This run uses the IHP SG13G2 PDK with a modified .lib file. The gates' delay, capacitance and power values were changed, so the results differ from those of the original IHP SG13G2. The other PDK files (.lef, .gds, wire RC) are unchanged.

**src/rtl/byte_ram_streamer_pkg.sv**
```systemverilog
// Shared types for the puzzle-input byte RAM read streamer: ROM addressing,
// command length and streamer state encoding.
package byte_ram_streamer_pkg;

    localparam int ROM_DEPTH = 16;
    localparam int ROM_AW    = $clog2(ROM_DEPTH);
    localparam int LEN_W     = $clog2(ROM_DEPTH + 1);

    typedef logic [ROM_AW-1:0] RomAddr_t;
    typedef logic [LEN_W-1:0]  Len_t;

    typedef enum logic [1:0] {
        IDLE   = 2'd0,
        STREAM = 2'd1,
        DRAIN  = 2'd2,
        FINISH = 2'd3
    } StreamerState_t;

    // ROM_DEPTH need not be a power of two, so wrap explicitly.
    function automatic RomAddr_t rom_addr_next(input RomAddr_t addr);
        if (addr == RomAddr_t'(ROM_DEPTH - 1)) begin
            rom_addr_next = RomAddr_t'(0);
        end else begin
            rom_addr_next = addr + RomAddr_t'(1);
        end
    endfunction

endpackage

```
**src/rtl/byte_stream_fifo.sv**
```systemverilog
// Small synchronous FIFO carrying a byte plus its end-of-command flag.
// Pushes to a full FIFO and pops from an empty one are ignored.
module byte_stream_fifo #(
    parameter int DEPTH = 4
) (
    input  logic                         clk_i,
    input  logic                         rst_i,
    input  logic                         clr_i,
    input  logic                         push_i,
    input  logic [7:0]                   push_data_i,
    input  logic                         push_last_i,
    input  logic                         pop_i,
    output logic [7:0]                   head_data_o,
    output logic                         head_last_o,
    output logic                         empty_o,
    output logic [$clog2(DEPTH+1)-1:0]   count_o
);

    localparam int CW = $clog2(DEPTH + 1);
    localparam int PW = (DEPTH > 1) ? $clog2(DEPTH) : 1;

    logic [7:0]       data_mem_q [DEPTH];
    logic [DEPTH-1:0] last_mem_q;
    logic [PW-1:0]    wr_ptr_q;
    logic [PW-1:0]    rd_ptr_q;
    logic [CW-1:0]    count_q;
    logic             push_ok_s;
    logic             pop_ok_s;

    function automatic logic [PW-1:0] ptr_next(input logic [PW-1:0] ptr);
        if (ptr == PW'(DEPTH - 1)) begin
            ptr_next = PW'(0);
        end else begin
            ptr_next = ptr + PW'(1);
        end
    endfunction

    assign push_ok_s   = push_i && (count_q != CW'(DEPTH));
    assign pop_ok_s    = pop_i && (count_q != CW'(0));
    assign head_data_o = data_mem_q[rd_ptr_q];
    assign head_last_o = last_mem_q[rd_ptr_q];
    assign empty_o     = (count_q == CW'(0));
    assign count_o     = count_q;

    // Pointer and occupancy bookkeeping.
    always_ff @(posedge clk_i) begin
        if (rst_i || clr_i) begin
            wr_ptr_q <= PW'(0);
            rd_ptr_q <= PW'(0);
            count_q  <= CW'(0);
        end else begin
            if (push_ok_s) begin
                wr_ptr_q <= ptr_next(wr_ptr_q);
            end
            if (pop_ok_s) begin
                rd_ptr_q <= ptr_next(rd_ptr_q);
            end
            case ({push_ok_s, pop_ok_s})
                2'b10:   count_q <= count_q + CW'(1);
                2'b01:   count_q <= count_q - CW'(1);
                default: count_q <= count_q;
            endcase
        end
    end

    // Storage array; contents are don't-care until written.
    always_ff @(posedge clk_i) begin
        if (push_ok_s) begin
            data_mem_q[wr_ptr_q] <= push_data_i;
            last_mem_q[wr_ptr_q] <= push_last_i;
        end
    end

endmodule

```
**src/rtl/byte_ram_streamer.sv**
```systemverilog
// Reads Length bytes from the input byte RAM starting at StartAddr and
// presents them as a valid/ready stream, optionally stopping at a sentinel.
module byte_ram_streamer
    import byte_ram_streamer_pkg::*;
#(
    parameter int         FIFO_DEPTH  = 4,
    parameter bit         TERM_ENABLE = 1'b0,
    parameter logic [7:0] TERM_BYTE   = 8'h00
) (
    input  logic       clk_i,
    input  logic       reset_i,
    input  logic       start_i,
    input  RomAddr_t   start_addr_i,
    input  Len_t       length_i,
    output logic       busy_o,
    output logic       done_o,
    output RomAddr_t   ram_read_addr_o,
    output logic       ram_read_enable_o,
    input  logic [7:0] ram_read_data_i,
    output logic [7:0] out_data_o,
    output logic       out_valid_o,
    input  logic       out_ready_i,
    output logic       out_last_o
);

    localparam int CW = $clog2(FIFO_DEPTH + 1);

    StreamerState_t state_q, state_d;
    RomAddr_t       addr_q, addr_d;
    Len_t           rem_q, rem_d;
    logic           ren_q, ren_d;
    logic           ren_last_q, ren_last_d;
    logic           pend_q, pend_d;
    logic           pend_last_q, pend_last_d;
    logic           done_q, done_d;
    logic           busy_q, busy_d;

    logic [CW-1:0]  fifo_count_s;
    logic           fifo_empty_s;
    logic [7:0]     head_data_s;
    logic           head_last_s;
    logic           pop_s;
    logic           push_s;
    logic           push_last_s;
    logic           term_hit_s;
    logic           clr_s;
    logic [CW:0]    occ_next_s;

    assign pop_s       = !fifo_empty_s && out_ready_i;
    assign push_s      = pend_q;
    assign term_hit_s  = TERM_ENABLE && pend_q && (ram_read_data_i == TERM_BYTE);
    assign push_last_s = pend_last_q || term_hit_s;
    assign clr_s       = (state_q == IDLE) && start_i;
    assign occ_next_s  = {1'b0, fifo_count_s} + {{CW{1'b0}}, push_s} - {{CW{1'b0}}, pop_s};

    byte_stream_fifo #(
        .DEPTH (FIFO_DEPTH)
    ) u_fifo (
        .clk_i       (clk_i),
        .rst_i       (reset_i),
        .clr_i       (clr_s),
        .push_i      (push_s),
        .push_data_i (ram_read_data_i),
        .push_last_i (push_last_s),
        .pop_i       (pop_s),
        .head_data_o (head_data_s),
        .head_last_o (head_last_s),
        .empty_o     (fifo_empty_s),
        .count_o     (fifo_count_s)
    );

    // Next-state logic. Read enable is registered, so the issue decision for
    // the next cycle uses next-cycle occupancy plus the read issued this cycle.
    always_comb begin
        state_d     = state_q;
        addr_d      = ren_q ? rom_addr_next(addr_q) : addr_q;
        rem_d       = rem_q;
        ren_d       = 1'b0;
        ren_last_d  = 1'b0;
        pend_d      = ren_q;
        pend_last_d = ren_last_q;
        done_d      = 1'b0;
        case (state_q)
            IDLE: begin
                if (start_i) begin
                    addr_d = start_addr_i;
                    if (length_i == Len_t'(0)) begin
                        state_d = FINISH;
                    end else begin
                        state_d    = STREAM;
                        ren_d      = 1'b1;
                        ren_last_d = (length_i == Len_t'(1));
                        rem_d      = length_i - Len_t'(1);
                    end
                end else begin
                    state_d = IDLE;
                end
            end
            STREAM: begin
                if (term_hit_s) begin
                    // Drop the read issued behind the sentinel.
                    state_d     = DRAIN;
                    rem_d       = Len_t'(0);
                    pend_d      = 1'b0;
                    pend_last_d = 1'b0;
                end else if (rem_q == Len_t'(0)) begin
                    state_d = DRAIN;
                end else if ((occ_next_s + {{CW{1'b0}}, ren_q}) < (CW+1)'(FIFO_DEPTH)) begin
                    ren_d      = 1'b1;
                    ren_last_d = (rem_q == Len_t'(1));
                    rem_d      = rem_q - Len_t'(1);
                end else begin
                    state_d = STREAM;
                end
            end
            DRAIN: begin
                if (term_hit_s) begin
                    pend_d      = 1'b0;
                    pend_last_d = 1'b0;
                end else begin
                    pend_d = ren_q;
                end
                if ((occ_next_s == (CW+1)'(0)) && !pend_d) begin
                    state_d = FINISH;
                    done_d  = 1'b1;
                end else begin
                    state_d = DRAIN;
                end
            end
            FINISH: begin
                // Entry from DRAIN already raised Done; a zero-length command
                // arrives with Done low and pulses it here.
                if (done_q) begin
                    state_d = IDLE;
                end else begin
                    done_d = 1'b1;
                end
            end
            default: begin
                state_d = IDLE;
            end
        endcase
        busy_d = (state_d != IDLE);
    end

    // Control state registers.
    always_ff @(posedge clk_i) begin
        if (reset_i) begin
            state_q     <= IDLE;
            addr_q      <= RomAddr_t'(0);
            rem_q       <= Len_t'(0);
            ren_q       <= 1'b0;
            ren_last_q  <= 1'b0;
            pend_q      <= 1'b0;
            pend_last_q <= 1'b0;
            done_q      <= 1'b0;
            busy_q      <= 1'b0;
        end else begin
            state_q     <= state_d;
            addr_q      <= addr_d;
            rem_q       <= rem_d;
            ren_q       <= ren_d;
            ren_last_q  <= ren_last_d;
            pend_q      <= pend_d;
            pend_last_q <= pend_last_d;
            done_q      <= done_d;
            busy_q      <= busy_d;
        end
    end

    assign busy_o            = busy_q;
    assign done_o            = done_q;
    assign ram_read_addr_o   = addr_q;
    assign ram_read_enable_o = ren_q;
    assign out_valid_o       = !fifo_empty_s;
    assign out_data_o        = fifo_empty_s ? 8'h00 : head_data_s;
    assign out_last_o        = fifo_empty_s ? 1'b0 : head_last_s;

endmodule

```
**config.mk**
```make
export PLATFORM = ihp-sg13g2
export DESIGN_NAME = byte_ram_streamer
export DESIGN_NICKNAME = d
export VERILOG_FILES = /design/src/rtl/byte_ram_streamer_pkg.sv /design/src/rtl/byte_stream_fifo.sv /design/src/rtl/byte_ram_streamer.sv
export SDC_FILE = /design/constraint.sdc
export NUM_CORES = 1
export LEC_CHECK = 0
export BUFFER_PORTS_ARGS = -buffer_cell sg13g2_buf_2
export CAP_MARGIN = 0
export CORE_MARGIN = 20
export CORE_UTILIZATION = 58
export DETAILED_ROUTE_END_ITERATION = 10
export GPL_ROUTABILITY_DRIVEN = 0
export HOLD_SLACK_MARGIN = 0.15
export LIB_FILES = /design/modified/sg13g2_stdcell_typ_1p20V_25C.lib
export PLACE_DENSITY = 0.81
export SLEW_MARGIN = 30
export SYNTH_ARGS = -nofsm -noshare
export SYNTH_HDL_FRONTEND = slang
export SYNTH_HIERARCHICAL = 1
export SYNTH_SLANG_ARGS = --single-unit
```
**constraint.sdc**
```tcl
create_clock -name clk_i -period 2.2 [get_ports clk_i]
set_input_delay 0.11 -clock clk_i [delete_from_list [all_inputs] [get_ports clk_i]]
set_output_delay 0.11 -clock clk_i [all_outputs]
set_load 0.01 [all_outputs]
```
**ihp-sg13g2_excerpts/config.mk**
```make
# From ihp-sg13g2/config.mk (excerpt)
# The design's config.mk overrides what is set with ?=.
export DONT_USE_CELLS += \
sg13g2_lgcp_1 \
sg13g2_sighold \
sg13g2_slgcp_1 \
sg13g2_dfrbp_2
export CORE_MARGIN ?= 17.5
export PLACE_DENSITY ?= 0.65
export MIN_ROUTING_LAYER    ?= Metal2
export MAX_ROUTING_LAYER    ?= Metal5
```
**ihp-sg13g2_excerpts/tech.lef**
```lef
# From ihp-sg13g2/lef/sg13g2_tech.lef (excerpt)
LAYER Metal2
  TYPE ROUTING ;
  DIRECTION VERTICAL ;
  PITCH 0.48 ;
  WIDTH 0.20 ;
END Metal2
LAYER Metal3
  TYPE ROUTING ;
  DIRECTION HORIZONTAL ;
  PITCH 0.42 ;
  WIDTH 0.20 ;
END Metal3
LAYER Metal4
  TYPE ROUTING ;
  DIRECTION VERTICAL ;
  PITCH 0.48 ;
  WIDTH 0.20 ;
END Metal4
LAYER Metal5
  TYPE ROUTING ;
  DIRECTION HORIZONTAL ;
  PITCH 0.42 ;
  WIDTH 0.20 ;
END Metal5
# From ihp-sg13g2/lef/sg13g2_stdcell.lef (excerpt)
SITE CoreSite
  CLASS CORE ;
  SIZE 0.48 BY 3.78 ;
END CoreSite
```
**ihp-sg13g2_excerpts/setRC.tcl**
```tcl
# From ihp-sg13g2/setRC.tcl (excerpt)
# Resistance in kohm and capacitance in pF, per um of wire. Final timing uses extracted values instead.
set_layer_rc -layer Metal2 -resistance 2.53519E-03 -capacitance 1.69121E-04
set_layer_rc -layer Metal3 -resistance 1.54329E-03 -capacitance 1.82832E-04
set_layer_rc -layer Metal4 -resistance 6.31424E-04 -capacitance 1.66454E-04
set_layer_rc -layer Metal5 -resistance 6.84051E-04 -capacitance 8.57431E-05
set_wire_rc -signal -resistance 2.07259E-03 -capacitance 1.73072E-04
set_wire_rc -clock -resistance 2.48603E-03 -capacitance 1.44812E-04
```
**ihp-sg13g2_excerpts/modified/cells.lib**
```liberty
/* modified .lib (not the original values) */
/* Excerpt of the modified library that the flow read. It holds, for a selection of cell families,
   the type with the most instances after synthesis (run 1). Some cells of the worst setup path
   after layout (run 1) are included. Delay tables are given for some arcs of that path, cut to the
   rows and columns near its slews and loads. Where several tables fit an arc's edges, the slowest
   sets its delay; tables that set no delay on this path are left out. Further tables are examples,
   with their first few index points only. Everything else is left out. */
/* /design/modified/sg13g2_stdcell_typ_1p20V_25C.lib (modified) */
library (sg13g2_stdcell_typ_1p20V_25C) {
  delay_model : table_lookup;
  capacitive_load_unit (1,pf);
  leakage_power_unit : "1pW";
  time_unit : "1ns";
  voltage_unit : "1V";
  nom_voltage : 1.2;
  power_lut_template (POWER_7x7ds1) {
    variable_1 : input_transition_time;
    variable_2 : total_output_net_capacitance;
  }
  lu_table_template (TIMING_DELAY_7x7ds1) {
    variable_1 : input_net_transition;
    variable_2 : total_output_net_capacitance;
  }
  power_lut_template (passive_POWER_7x1ds1) {
    variable_1 : input_transition_time;
  }
  cell (sg13g2_a21oi_1) {
    area : 9.072;
    cell_leakage_power : 230.099;
    pin (Y) {
      direction : "output";
      function : "!((A1*A2)+B1)";
    }
    pin (A1) {
      direction : "input";
      capacitance : 0.00274267;
    }
    pin (A2) {
      direction : "input";
      capacitance : 0.00277504;
    }
    pin (B1) {
      direction : "input";
      capacitance : 0.00261924;
    }
  }
  cell (sg13g2_a221oi_1) {
    area : 14.5152;
    pin (Y) {
      direction : "output";
      function : "!((A1*A2)+(B1*B2)+C1)";
      timing () {
        related_pin : "B2";
        timing_sense : negative_unate;
        timing_type : combinational;
        when : "(A1 * !A2 * B1 * !C1)";
        cell_fall (TIMING_DELAY_7x7ds1) {
          index_1 ("0.0186, 0.0966");
          index_2 ("0.001, 0.0234");
          values ( \
            "0.0633561, 0.183587", \
            "0.101609, 0.231292" \
          );
        }
      }
    }
    pin (A1) {
      direction : "input";
      capacitance : 0.00269956;
    }
    pin (A2) {
      direction : "input";
      capacitance : 0.00273225;
    }
    pin (B1) {
      direction : "input";
      capacitance : 0.00266132;
    }
    pin (B2) {
      direction : "input";
      capacitance : 0.00274874;
    }
    pin (C1) {
      direction : "input";
      capacitance : 0.00259887;
    }
  }
  cell (sg13g2_and2_1) {
    area : 9.072;
    cell_leakage_power : 273.844;
    pin (X) {
      direction : "output";
      function : "(A*B)";
    }
    pin (A) {
      direction : "input";
      capacitance : 0.0021866;
    }
    pin (B) {
      direction : "input";
      capacitance : 0.00218106;
    }
  }
  cell (sg13g2_and4_2) {
    area : 16.3296;
    pin (X) {
      direction : "output";
      function : "(A*B*C*D)";
      timing () {
        related_pin : "C";
        timing_sense : positive_unate;
        timing_type : combinational;
        cell_rise (TIMING_DELAY_7x7ds1) {
          index_1 ("0.0186, 0.0966");
          index_2 ("0.001, 0.0468");
          values ( \
            "0.262563, 0.420496", \
            "0.308965, 0.468062" \
          );
        }
      }
    }
    pin (A) {
      direction : "input";
      capacitance : 0.00204136;
    }
    pin (B) {
      direction : "input";
      capacitance : 0.00214362;
    }
    pin (C) {
      direction : "input";
      capacitance : 0.00214174;
    }
    pin (D) {
      direction : "input";
      capacitance : 0.00214751;
    }
  }
  cell (sg13g2_buf_1) {
    area : 7.2576;
    cell_leakage_power : 103.698;
    pin (X) {
      direction : "output";
      function : "A";
    }
    pin (A) {
      direction : "input";
      capacitance : 0.00244446;
    }
  }
  cell (sg13g2_buf_2) {
    area : 9.072;
    pin (X) {
      direction : "output";
      function : "A";
      timing () {
        related_pin : "A";
        timing_sense : positive_unate;
        timing_type : combinational;
        cell_fall (TIMING_DELAY_7x7ds1) {
          index_1 ("0.174, 0.3294");
          index_2 ("0.001, 0.0468");
          values ( \
            "0.181773, 0.27886", \
            "0.232251, 0.336475" \
          );
        }
      }
    }
    pin (A) {
      direction : "input";
      capacitance : 0.0028288;
    }
  }
  cell (sg13g2_dfrbpq_1) {
    area : 48.9888;
    cell_leakage_power : 709.617;
    pin (Q) {
      direction : "output";
      function : "IQ";
      timing () {
        related_pin : "CLK";
        timing_sense : non_unate;
        timing_type : rising_edge;
        cell_fall (TIMING_DELAY_7x7ds1) {
          index_1 ("0.0186, 0.0966");
          index_2 ("0.001, 0.0234, 0.039, 0.0648");
          values ( \
            "0.143485, 0.19448, 0.22667, 0.279799", \
            "0.178461, 0.229573, 0.261891, 0.314992" \
          );
        }
      }
    }
    pin (CLK) {
      direction : "input";
      capacitance : 0.00232653;
      internal_power () {
        rise_power (passive_POWER_7x1ds1) {
          index_1 ("0.0186, 0.0966");
          values ( \
            "0.0194424, 0.0187625" \
          );
        }
      }
    }
    pin (D) {
      direction : "input";
      capacitance : 0.00119248;
    }
    pin (RESET_B) {
      direction : "input";
      capacitance : 0.00427279;
    }
    ff (IQ,IQN) {
      clear : "RESET_B'";
      clocked_on : "CLK";
      next_state : "D";
    }
  }
  cell (sg13g2_inv_1) {
    area : 5.4432;
    cell_leakage_power : 128.527;
    pin (Y) {
      direction : "output";
      function : "!(A)";
      timing () {
        related_pin : "A";
        timing_sense : negative_unate;
        timing_type : combinational;
        cell_fall (TIMING_DELAY_7x7ds1) {
          index_1 ("0.0186, 0.0966");
          index_2 ("0.001, 0.0234");
          values ( \
            "0.0184919, 0.0670978", \
            "0.0369063, 0.109601" \
          );
        }
      }
    }
    pin (A) {
      direction : "input";
      capacitance : 0.00232263;
    }
  }
  cell (sg13g2_mux2_1) {
    area : 18.144;
    cell_leakage_power : 497.605;
    pin (X) {
      direction : "output";
      function : "(!S*A0)+(S*A1)";
      timing () {
        related_pin : "A0";
        timing_sense : positive_unate;
        timing_type : combinational;
        cell_rise (TIMING_DELAY_7x7ds1) {
          index_1 ("0.0186, 0.0966, 0.174");
          index_2 ("0.001, 0.0234, 0.039");
          values ( \
            "0.0956479, 0.181146, 0.234887", \
            "0.138643, 0.224544, 0.278402", \
            "0.167901, 0.254883, 0.308914" \
          );
        }
      }
      internal_power () {
        related_pin : "S";
        rise_power (POWER_7x7ds1) {
          index_1 ("0.0186, 0.0966");
          index_2 ("0.001, 0.0234");
          values ( \
            "0.0105291, 0.0109705", \
            "0.0104231, 0.0108422" \
          );
        }
      }
    }
    pin (A0) {
      direction : "input";
      capacitance : 0.0020298;
    }
    pin (A1) {
      direction : "input";
      capacitance : 0.00210577;
    }
    pin (S) {
      direction : "input";
      capacitance : 0.00368673;
    }
  }
  cell (sg13g2_nand2b_1) {
    area : 9.072;
    cell_leakage_power : 214.792;
    pin (Y) {
      direction : "output";
      function : "!(!A_N*B)";
      timing () {
        related_pin : "A_N";
        timing_sense : positive_unate;
        timing_type : combinational;
        cell_rise (TIMING_DELAY_7x7ds1) {
          index_1 ("0.0966, 0.174, 0.3294");
          index_2 ("0.001, 0.0234");
          values ( \
            "0.128162, 0.227228", \
            "0.159713, 0.259684", \
            "0.20417, 0.307501" \
          );
        }
      }
    }
    pin (A_N) {
      direction : "input";
      capacitance : 0.00181617;
    }
    pin (B) {
      direction : "input";
      capacitance : 0.00245055;
    }
  }
  cell (sg13g2_nor2_1) {
    area : 7.2576;
    cell_leakage_power : 97.0205;
    pin (Y) {
      direction : "output";
      function : "!(A+B)";
      internal_power () {
        related_pin : "B";
        rise_power (POWER_7x7ds1) {
          index_1 ("0.0186, 0.0966");
          index_2 ("0.001, 0.0234");
          values ( \
            "0.00337084, 0.00400132", \
            "0.00324495, 0.00361909" \
          );
        }
      }
    }
    pin (A) {
      direction : "input";
      capacitance : 0.00255417;
    }
    pin (B) {
      direction : "input";
      capacitance : 0.00245201;
    }
  }
  cell (sg13g2_nor4_1) {
    area : 10.8864;
    pin (Y) {
      direction : "output";
      function : "!(A+B+C+D)";
      timing () {
        related_pin : "C";
        timing_sense : negative_unate;
        timing_type : combinational;
        cell_rise (TIMING_DELAY_7x7ds1) {
          index_1 ("0.0186, 0.0966, 0.174");
          index_2 ("0.001, 0.0234");
          values ( \
            "0.153281, 0.57234", \
            "0.190859, 0.612908", \
            "0.217519, 0.651343" \
          );
        }
      }
    }
    pin (A) {
      direction : "input";
      capacitance : 0.00250887;
    }
    pin (B) {
      direction : "input";
      capacitance : 0.00252252;
    }
    pin (C) {
      direction : "input";
      capacitance : 0.00249676;
    }
    pin (D) {
      direction : "input";
      capacitance : 0.00237938;
    }
  }
  cell (sg13g2_o21ai_1) {
    area : 9.072;
    cell_leakage_power : 234.284;
    pin (Y) {
      direction : "output";
      function : "!((A1+A2)*B1)";
      timing () {
        related_pin : "A1";
        timing_sense : negative_unate;
        timing_type : combinational;
        cell_rise (TIMING_DELAY_7x7ds1) {
          index_1 ("0.0186, 0.0966");
          index_2 ("0.001, 0.0234");
          values ( \
            "0.0942465, 0.315314", \
            "0.134441, 0.361005" \
          );
        }
      }
    }
    pin (A1) {
      direction : "input";
      capacitance : 0.00296696;
    }
    pin (A2) {
      direction : "input";
      capacitance : 0.00293973;
    }
    pin (B1) {
      direction : "input";
      capacitance : 0.00282447;
    }
  }
  cell (sg13g2_or2_1) {
    area : 9.072;
    pin (X) {
      direction : "output";
      function : "(A+B)";
      timing () {
        related_pin : "B";
        timing_sense : positive_unate;
        timing_type : combinational;
        cell_rise (TIMING_DELAY_7x7ds1) {
          index_1 ("0.174, 0.3294, 0.6408");
          index_2 ("0.001, 0.0234, 0.039");
          values ( \
            "0.0948578, 0.153963, 0.192076", \
            "0.120931, 0.18309, 0.221015", \
            "0.156499, 0.225517, 0.263133" \
          );
        }
      }
    }
    pin (A) {
      direction : "input";
      capacitance : 0.00199969;
    }
    pin (B) {
      direction : "input";
      capacitance : 0.00186067;
    }
  }
  cell (sg13g2_or3_1) {
    area : 12.7008;
    cell_leakage_power : 220.681;
    pin (X) {
      direction : "output";
      function : "(A+B+C)";
    }
    pin (A) {
      direction : "input";
      capacitance : 0.00210133;
    }
    pin (B) {
      direction : "input";
      capacitance : 0.00204738;
    }
    pin (C) {
      direction : "input";
      capacitance : 0.00194649;
    }
  }
  cell (sg13g2_tiehi) {
    area : 7.2576;
    cell_leakage_power : 56.9048;
    pin (L_HI) {
      direction : "output";
      function : "1";
    }
  }
  cell (sg13g2_xnor2_1) {
    area : 14.5152;
    cell_leakage_power : 397.325;
    pin (Y) {
      direction : "output";
      function : "!(A^B)";
      timing () {
        related_pin : "A";
        timing_sense : non_unate;
        timing_type : combinational;
        cell_rise (TIMING_DELAY_7x7ds1) {
          index_1 ("0.0186, 0.0966");
          index_2 ("0.001, 0.0234, 0.039");
          values ( \
            "0.0766985, 0.262845, 0.389649", \
            "0.115532, 0.308202, 0.435519" \
          );
        }
      }
    }
    pin (A) {
      direction : "input";
      capacitance : 0.00579044;
    }
    pin (B) {
      direction : "input";
      capacitance : 0.00524096;
    }
  }
}
```
Results with the modified .lib:
# [The excerpt's cells in the synthesized netlist (run 1)]
[synth_cells_by_type] cell_type="dfrbpq_1" count=62 area_um2=3037.3
[synth_cells_by_type] cell_type="mux2_1" count=37 area_um2=671.3
[synth_cells_by_type] cell_type="nor2_1" count=22 area_um2=159.7
[synth_cells_by_type] cell_type="a21oi_1" count=17 area_um2=154.2
[synth_cells_by_type] cell_type="inv_1" count=10 area_um2=54.4
[synth_cells_by_type] cell_type="nand2b_1" count=9 area_um2=81.6
[synth_cells_by_type] cell_type="xnor2_1" count=8 area_um2=116.1
[synth_cells_by_type] cell_type="o21ai_1" count=6 area_um2=54.4
[synth_cells_by_type] cell_type="nor4_1" count=5 area_um2=54.4
[synth_cells_by_type] cell_type="and2_1" count=5 area_um2=45.4
[synth_cells_by_type] cell_type="buf_1" count=5 area_um2=36.3
[synth_cells_by_type] cell_type="buf_2" count=4 area_um2=36.3
[synth_cells_by_type] cell_type="a221oi_1" count=3 area_um2=43.5
[synth_cells_by_type] cell_type="or3_1" count=2 area_um2=25.4
[synth_cells_by_type] cell_type="or2_1" count=2 area_um2=18.1
[synth_cells_by_type] cell_type="tiehi" count=2 area_um2=14.5
[synth_cells_by_type] cell_type="and4_2" count=1 area_um2=16.3
[synth_cells_by_type] cell_type="other types (21)" count=85 area_um2=1213.7
[synth_cells_by_type] cell_type="total" count=285 area_um2=5833.2

# [Slew, load and delay along the final worst setup path (run 1)]
# Extracted parasitics: loads include the wires, and delays are computed at the effective capacitance, not at the whole load.
[layout_path_start] path_kind="reg-to-reg" launch_clk_at_ns=0.5348
[layout_arcs] cell_type="dfrbpq_1" pins="CLK->Q" edges="rise->fall" wire_delay_in_ns=0.0000 in_slew_ns=0.0513 fanout=6 load_pF=0.0295 arc_delay_ns=0.2217 out_arrival_ns=0.7565
[layout_arcs] cell_type="nor3_2" pins="A->Y" edges="fall->rise" wire_delay_in_ns=0.0000 in_slew_ns=0.0894 fanout=3 load_pF=0.0152 arc_delay_ns=0.2456 out_arrival_ns=1.0022
[layout_arcs] cell_type="nand2b_1" pins="A_N->Y" edges="rise->rise" wire_delay_in_ns=0.0002 in_slew_ns=0.2088 fanout=2 load_pF=0.0076 arc_delay_ns=0.1995 out_arrival_ns=1.2019
[layout_arcs] cell_type="inv_1" pins="A->Y" edges="rise->fall" wire_delay_in_ns=0.0001 in_slew_ns=0.0722 fanout=6 load_pF=0.0216 arc_delay_ns=0.0911 out_arrival_ns=1.2930
[layout_arcs] cell_type="a22oi_1" pins="A1->Y" edges="fall->rise" wire_delay_in_ns=0.0001 in_slew_ns=0.0782 fanout=1 load_pF=0.0029 arc_delay_ns=0.1107 out_arrival_ns=1.4038
[layout_arcs] cell_type="and4_2" pins="C->X" edges="rise->rise" wire_delay_in_ns=0.0000 in_slew_ns=0.0875 fanout=2 load_pF=0.0065 arc_delay_ns=0.3226 out_arrival_ns=1.7264
[layout_arcs] cell_type="a221oi_1" pins="B2->Y" edges="rise->fall" wire_delay_in_ns=0.0000 in_slew_ns=0.0775 fanout=3 load_pF=0.0119 arc_delay_ns=0.1542 out_arrival_ns=1.8806
[layout_arcs] cell_type="buf_2" pins="A->X" edges="fall->fall" wire_delay_in_ns=0.0001 in_slew_ns=0.2115 fanout=8 load_pF=0.0311 arc_delay_ns=0.2587 out_arrival_ns=2.1394
[layout_arcs] cell_type="nor4_1" pins="C->Y" edges="fall->rise" wire_delay_in_ns=0.0003 in_slew_ns=0.0963 fanout=1 load_pF=0.0046 arc_delay_ns=0.2588 out_arrival_ns=2.3986
[layout_arcs] cell_type="or2_1" pins="B->X" edges="rise->rise" wire_delay_in_ns=0.0000 in_slew_ns=0.2211 fanout=1 load_pF=0.0019 arc_delay_ns=0.1053 out_arrival_ns=2.5039
[layout_capture] arrival_time_ns=2.5039 required_ns=2.6337 setup_slack_ns=0.1298

Results with the modified .lib:
==> impl_results.md, run 1 <==
- Pre-CTS setup slack: about 0.14 ns
- Final setup viols: 0
- Share of cells above drive strength 1: 16.28%
- Critical path depth in cells: 9
- Crit path max fanout: 8
- Vias in the first global route: ~2400
- Synth unique cells: 38
- Slowest stage delay, CP: approximately 0.32 ns
- CP Cell Sequence: nor3_2 > nand2b_1 > inv_1 > a22oi_1 > and4_2 > a221oi_1 > buf_2 > nor4_1 > or2_1
- # clock sinks: 62
- Fin util: 78.10%
- Final setup skew: 0.007329 ns
- Port Buffers: 37
- First-pass GRT wire length: 15240 um
- Chip Height: 140.3 um
- CTS H-tree lvls: 4
- Worst setup EP type: flop
- DPL Wire Length: 6872 um
- Worst reg2reg endpoint: rem_q[0]
- Top-Level Pins: 38
- CTS buffer count: 17
- CP bufs+invs: 2
- Depth of the worst hold-timing path: 6
- Residual DRC: 0
- FF-to-FF Start: u_fifo/count_o[2]
- Max-slew violation count: 0
- Area leader, netlist: dfrbpq_1
- Number of tapcells: 0
- P per Cell Area: 661.1 nW/um^2
- Post-route ant nets: 0
- Status: finished, violations left
- Layout area overhead: 26.31%
- # fillers: 378
- Core area: 9435 um^2
- Hold WS: about 0.26 ns
- Seq/Total Area, Yosys: 52.07%
- Min-delay src: out_ready_i
- Die Width: 140.3 um
- DR pass1 iterations: 4
- Reg2reg setup slack: 0.13 ns
- Peak supply drop: slightly below 7000 uV
- Top cells by area, synth: dfrbpq_1 52%, mux2_1 12%, mux4_1 5.9%
- Iter 0 DRT Violations: 87
- Kind of cell adding the most delay to the critical path: simple AND/OR/NAND/NOR gates
- Pin count of the biggest net entering global routing: 17
- Clk Latency, worst-skew pair: 0.54 ns
- Sum Neg Setup Slack: 0 ns
- Startpoint type of the worst setup path: flop
- CTS Root Cell: buf_4
- Synth cell count leaders: 62 x dfrbpq_1, 37 x mux2_1, 22 x nor2_1
- Critical Path Slowest Stage Cell: and4_2
- Max cap viols: 0
- Data arrival time of the critical path: ~2.5 ns
- Initial antenna violation count: 0
- RSZ-0062 raised after global routing: false
- WL per Instance: 22.53 um
- Synth top area share: between 50 and 60%
- Number of nets in the layout: 451
- Clock buffer depth: 2
- FP Rows: 25
- Final Cycle Share: 94.10%
- CTS tree: built
- DIE AREA: 19680 um^2
- Initial core utilization: 61.83%
- Failing checks: max-fanout violations
- Pins over their fanout limit: 1
- Slew margin rel.: 85.37%
- Fmax: between 400 and 500 MHz
- Via count: 2381
- CP Data Required Time: 2.63 ns
- Top FF cell, synth: dfrbpq_1
- Worst setup path class: flop to flop
- Synth Area per Inst: around 20 um^2
- Worst-path clk slew: 0.05 ns
- Post-Route WL: 9686 um
- Synth Instances: 285
- GRT Total Usage: 6.983%
- Worst-Margin Slew: 0.3668 ns
- Post-synthesis register bit count: 62
- Hold Crit Class: input port to flop
- Worst reg2reg path depth: 9
- Top-count cell post-synth: dfrbpq_1
- P_leak: 0.2126 uW
- Syn. warnings: 4
- PnR worst setup slack: 0.1298 ns
- Grt ovf: 0
- Final hold vios: 0
- DR vias/cell: between 5 and 6
- Post-CTS setup buffer count: 0
- Post-Syn Area: 5833 um^2
- Ant. Diodes: 0
- Hold Path Sink: done_o
- Fin crit period: just over 2 ns
[kinds of logic after synthesis]
family | count (synthesis) | synth area share, %
xor gates and xnor gates | 13 | 3.235
AOI/OAI and AO/OA | 35 | 6.281
buffers and inverters | 22 | 3.390
DFF | 62 | 52.07
and+or+nand+nor | 105 | 17.39
other | 2 | 0.2488
muxes | 46 | 17.39
[layout by cell type (no fill, tap or decap), types with 6 or more instances in the layout]
cell and count:
dfrbpq_1 62, nand2_1 9, inv_1 10, buf_8 16
buf_2 39, dlygate4sd3_1 22, o21ai_1 6, buf_1 19
a21oi_1 17, nand2b_1 9, tiehi 62, nor2_1 22
mux4_1 9, nor3_1 8, xnor2_1 8, nor2b_1 17
mux2_1 37
[through the flow]
step | total power, uW | cells | cell area, um^2
global route | 5002 | 430 | 7368
detailed placement | 3950 | 389 | 6599
finish | 4871 | 430 | 7368
CTS | 4874 | 430 | 7365
global placement | 3928 | 389 | 6599
floorplan | 3796 | 345 | 6269
[final cells by class]
type	instances	area, um^2	share of cell area, %
Timing Repair Buffer	78	836.4	11.35
Tie cell	62	450.0	6.107
Sequential cell	62	3037	41.22
Clock buffer	19	406.4	5.516
Multi-Input combinational cell	199	2584	35.07
Inverter	10	54.43	0.7387
[per-layer routing]
metal / vias up / share of wire (%) / wire length, um / global-route usage (%)
Metal4: 0 / 2.5 / 239 / 0.1188
Metal2: 1041 / 58 / 5652 / 19.13
Metal3: 42 / 39 / 3794 / 9.863
Metal1: 1298 / - / - / -
Metal5: - / 0 / 0 / 0
[worst register-to-register path: cells and delay by family (launching register included)]
family,cells,stage delay [ns]
AND/OR/NAND/NOR,5,1.14
buffers and inverters,2,0.35
flip-flops,1,0.22
AO/OA/AOI/OAI,2,0.26
[state kept, by name (all words and copies together) (netlist names), named ones only]
| signal | count |
|---|---|
| pend_q | 1 |
| u_fifo/wr_ptr_q | 2 |
| ram_read_addr_o | 4 |
| done_o | 1 |
| rem_q | 5 |
| u_fifo/last_mem_q | 4 |
| u_fifo/data_mem_q | 32 |
| u_fifo/count_o | 3 |
| state_q | 2 |
| busy_o | 1 |
| ram_read_enable_o | 1 |
| pend_last_q | 1 |
| ren_last_q | 1 |
| u_fifo/rd_ptr_q | 2 |
[worst max path at each step]
stage / start / to / slack, ns
finish: u_fifo/count_o[2] / rem_q[0] / 0.13
global route: u_fifo/count_o[2] / rem_q[0] / 0.01
CTS: u_fifo/count_o[0] / rem_q[1] / 0.12
detailed placement: u_fifo/count_o[0] / rem_q[1] / 0.14
global placement: u_fifo/count_o[0] / rem_q[1] / 0.26
floorplan: u_fifo/count_o[2] / rem_q[1] / 0.38
[power by group]
| group | switching [uW] | total (uW) | internal [uW] |
|---|---|---|---|
| sequential | 91.3 | 3280 | 3190 |
| clock | 295 | 923 | 628 |
| combinational | 248 | 666 | 418 |
[what timing repair did]
action	CTS	global route
resized for setup	0	2
hold buffers	22	0
hold endpoints to repair	49	0
setup endpoints to repair	0	5
No activity file was read; power rests on OpenSTA's default activity.
==> run 2: changes to the inputs <==
--- a/config.mk
+++ b/config.mk
@@ -6,9 +6,10 @@
 export NUM_CORES = 1
 export LEC_CHECK = 0
 export BUFFER_PORTS_ARGS = -buffer_cell sg13g2_buf_2
-export CAP_MARGIN = 0
+export CAP_MARGIN = 10
 export CORE_MARGIN = 20
 export CORE_UTILIZATION = 58
+export CTS_BUF_LIST = sg13g2_buf_4 sg13g2_buf_8 sg13g2_buf_16
 export DETAILED_ROUTE_END_ITERATION = 10
 export GPL_ROUTABILITY_DRIVEN = 0
 export HOLD_SLACK_MARGIN = 0.15
Results with the modified .lib:
==> run 2 against run 1 <==
The flow still finishes with violations (max-fanout violations); sequential cell count did not move; fmax fell by 2.4%; non-clock buffer count rose by 7; combinational power rose by 6.0%; first-iteration DRC count rose by 22%; clock-buffer cell count fell by 2; global-route usage rose by 0.59 points; worst hold slack got worse by 0.072 ns; critical path type unchanged; highest routed layer unchanged.
==> impl_results.md, run 2 (synthesis results as in run 1) <==
- Status: finished, violations left
- Failing checks: max-fanout violations
- Initial core utilization: 61.83% (unchanged)
- Clk Latency, worst-skew pair: 0.74 ns (+0.20 ns)
- Inst Count DP: 389 (unchanged)
- Reg power frac: 57.7% (-9.7 points)
- Die Width: 140.3 um (unchanged)
- Final setup viols: 0 (unchanged)
- Initial antenna violation count: 0 (unchanged)
- Ant. Diodes: 0 (unchanged)
- Most frequent cells in the layout: 62 x dfrbpq_1, 62 x tiehi, 41 x buf_2
- Final setup skew: 0.005392 ns (-0.001938 ns)
- Biggest regs: u_fifo/data_mem_q x32, rem_q x5
- CTS buffer count: 17 (unchanged)
- DR pass1 iterations: 4 (unchanged)
- Worst setup path class: flop to flop
- Multi-input gate area: 2595 um^2 (+0.42%)
- Top sig layer: Metal4
- Worst setup EP type: flop
- Port Buffers: 37 (unchanged)
- Core area: 9435 um^2 (unchanged)
- Residual DRC: 0 (unchanged)
- Final Cycle Share: 96.46% (+2.4 points)
- DPL Wire Length: 6872 um (unchanged)
- FF+latch area: 3037 um^2 (unchanged)
- First-pass GRT wire length: 16390 um (+7.5%)
- FP Rows: 25 (unchanged)
- Area after DPL: 6599 um^2 (unchanged)
- CP Data Required Time: 2.84 ns (+0.21 ns)
- Largest register FFs: 32 (unchanged)
- DIE AREA: 19680 um^2 (unchanged)
- Worst-Margin Slew: 0.5188 ns (+0.1521 ns)
- Max-slew violation count: 0 (unchanged)
- Data arrival time of the critical path: 2.76 ns (+0.26 ns)
- P per Cell Area: 727.0 nW/um^2 (+10%)
- P_leak: 0.2017 uW (-5.1%)
- Net switching power: 761.7 uW (+20%)
- Peak supply drop: 9208 uV (+33%)
- Metal3 Wirelength: 3996 um (+5.3%)
- Final std cells w/o fill: 437 (+1.6%)
- # clock sinks: 62 (unchanged)
- Vias in the first global route: 2456 (+1.1%)
- Metal4 routed WL: 191 um (-20%)
- Top-Level Pins: 38 (unchanged)
- Via count: 2463 (+3.4%)
- Startpoint type of the worst setup path: flop
- Most flop-heavy register: u_fifo/data_mem_q
- Number of tapcells: 0 (unchanged)
- Max cap viols: 0 (unchanged)
- DRT Metal2 WL: 6720 um (+19%)
- Slew margin rel.: 79.31% (-6.1 points)
- Fin util: 82.92% (+4.8 points)
- Comb pwr share: 12.4% (-1.3 points)
- # fillers: 319 (-16%)
- WL per Instance: 24.96 um (+11%)
- CTS H-tree lvls: 4 (unchanged)
- Pin count of the biggest net entering global routing: 17 (unchanged)
- Sum Neg Setup Slack: 0 ns (unchanged)
- CTS Root Cell: buf_4
- Int Pwr: 4926 uW (+16%)
- Chip Height: 140.3 um (unchanged)
- Crit path max fanout: 8 (unchanged)
- Layout area overhead: 34.12%
- CTS tree: built
- Fmax: 471.2 MHz (-2.4%)
- Post-Route WL: 10910 um (+13%)
- DR vias/cell: 5.636 (+1.8%)
- Post-route ant nets: 0 (unchanged)
- Fin crit period: 2.122 ns (+0.05197 ns)
- Fin area: 7824 um^2 (+6.2%)
- Clock Power Share: 29.9% (+11 points)
- Hold Crit Class: input port to flop
- Number of nets in the layout: 458 (+1.6%)
- Iter 0 DRT Violations: 106 (+22%)
- Final hold vios: 0 (unchanged)
- GRT Total Usage: 7.575% (+0.59 points)
- Sw Share: 13.39% (+0.37 points)
- Pins over their fanout limit: 1 (unchanged)
- Share of cells above drive strength 1: 16.70% (+0.43 points)
- Worst-path clk slew: 0.06 ns (about the same)
- Clock buffer depth: 2 (unchanged)
- Grt ovf: 0 (unchanged)
-- run 2: layer usage --
metal   up-vias  global-route usage (%)
Metal1     1310                       -
Metal2     1105                   21.54
Metal3       48                   10.21
Metal4        0                       0
Metal5        -                       0
-- run 2: worst paths after layout --
path	endpoint	depth (start not counted)	start	slack, ns
worst max-delay path	rem_q[0]	9	u_fifo/count_o[2]	0.08
worst min-delay path	u_fifo/data_mem_q[2][7]	3	ram_read_data_i[7]	0.19
worst max register to register	rem_q[0]	9	u_fifo/count_o[2]	0.08
worst min register to register	pend_last_q	1	ren_last_q	0.28
-- run 2: final cells by class --
cell class / count / share of cell area (%)
clock buffers: 17 / 9.462
clock inverters: 2 / 0.1391
inverters: 10 / 0.6957
multi-input cells: 199 / 33.16
flip-flops and latches: 62 / 38.82
tie cells: 62 / 5.751
repair buffers: 85 / 11.97
-- run 2: per-stage QoR --
stage               hold WS (ns)  total power (uW)  worst slack, ns
floorplan                 0.1756              3796           0.3842
global placement          0.2711              3928           0.2612
detailed placement        0.2711              3950           0.1371
CTS                       0.1568              5663          0.07747
global route              0.1649              5825         -0.03133
finish                    0.1901              5688          0.07784
-- run 2: power groups by stage --
stage               combinational [uW]  clock (uW)  sequential (uW)
finish                             706        1700             3280
global route                       759        1770             3300
CTS                                683        1710             3270
detailed placement                 626           0             3320
global placement                   608           0             3320
floorplan                          489           0             3310
-- run 2: timing repair --
| action | in CTS | in global routing |
|---|---|---|
| setup buffers | 0 | 2 |
| setup endpoints to repair | 4 | 12 |
| gates resized for setup | 1 | 4 |
| pin swaps | 0 | 1 |
| hold buffers | 27 | 0 |
| hold endpoints to repair | 58 | 0 |
-- run 2: worst max-delay path, cell delays in order (launching register included) --
cell	delay (ns)
dfrbpq_1	0.23
nor3_2	0.25
nand2b_1	0.20
inv_1	0.09
a22oi_1	0.11
and4_2	0.32
a221oi_1	0.15
buf_2	0.27
nor4_2	0.27
or2_1	0.11
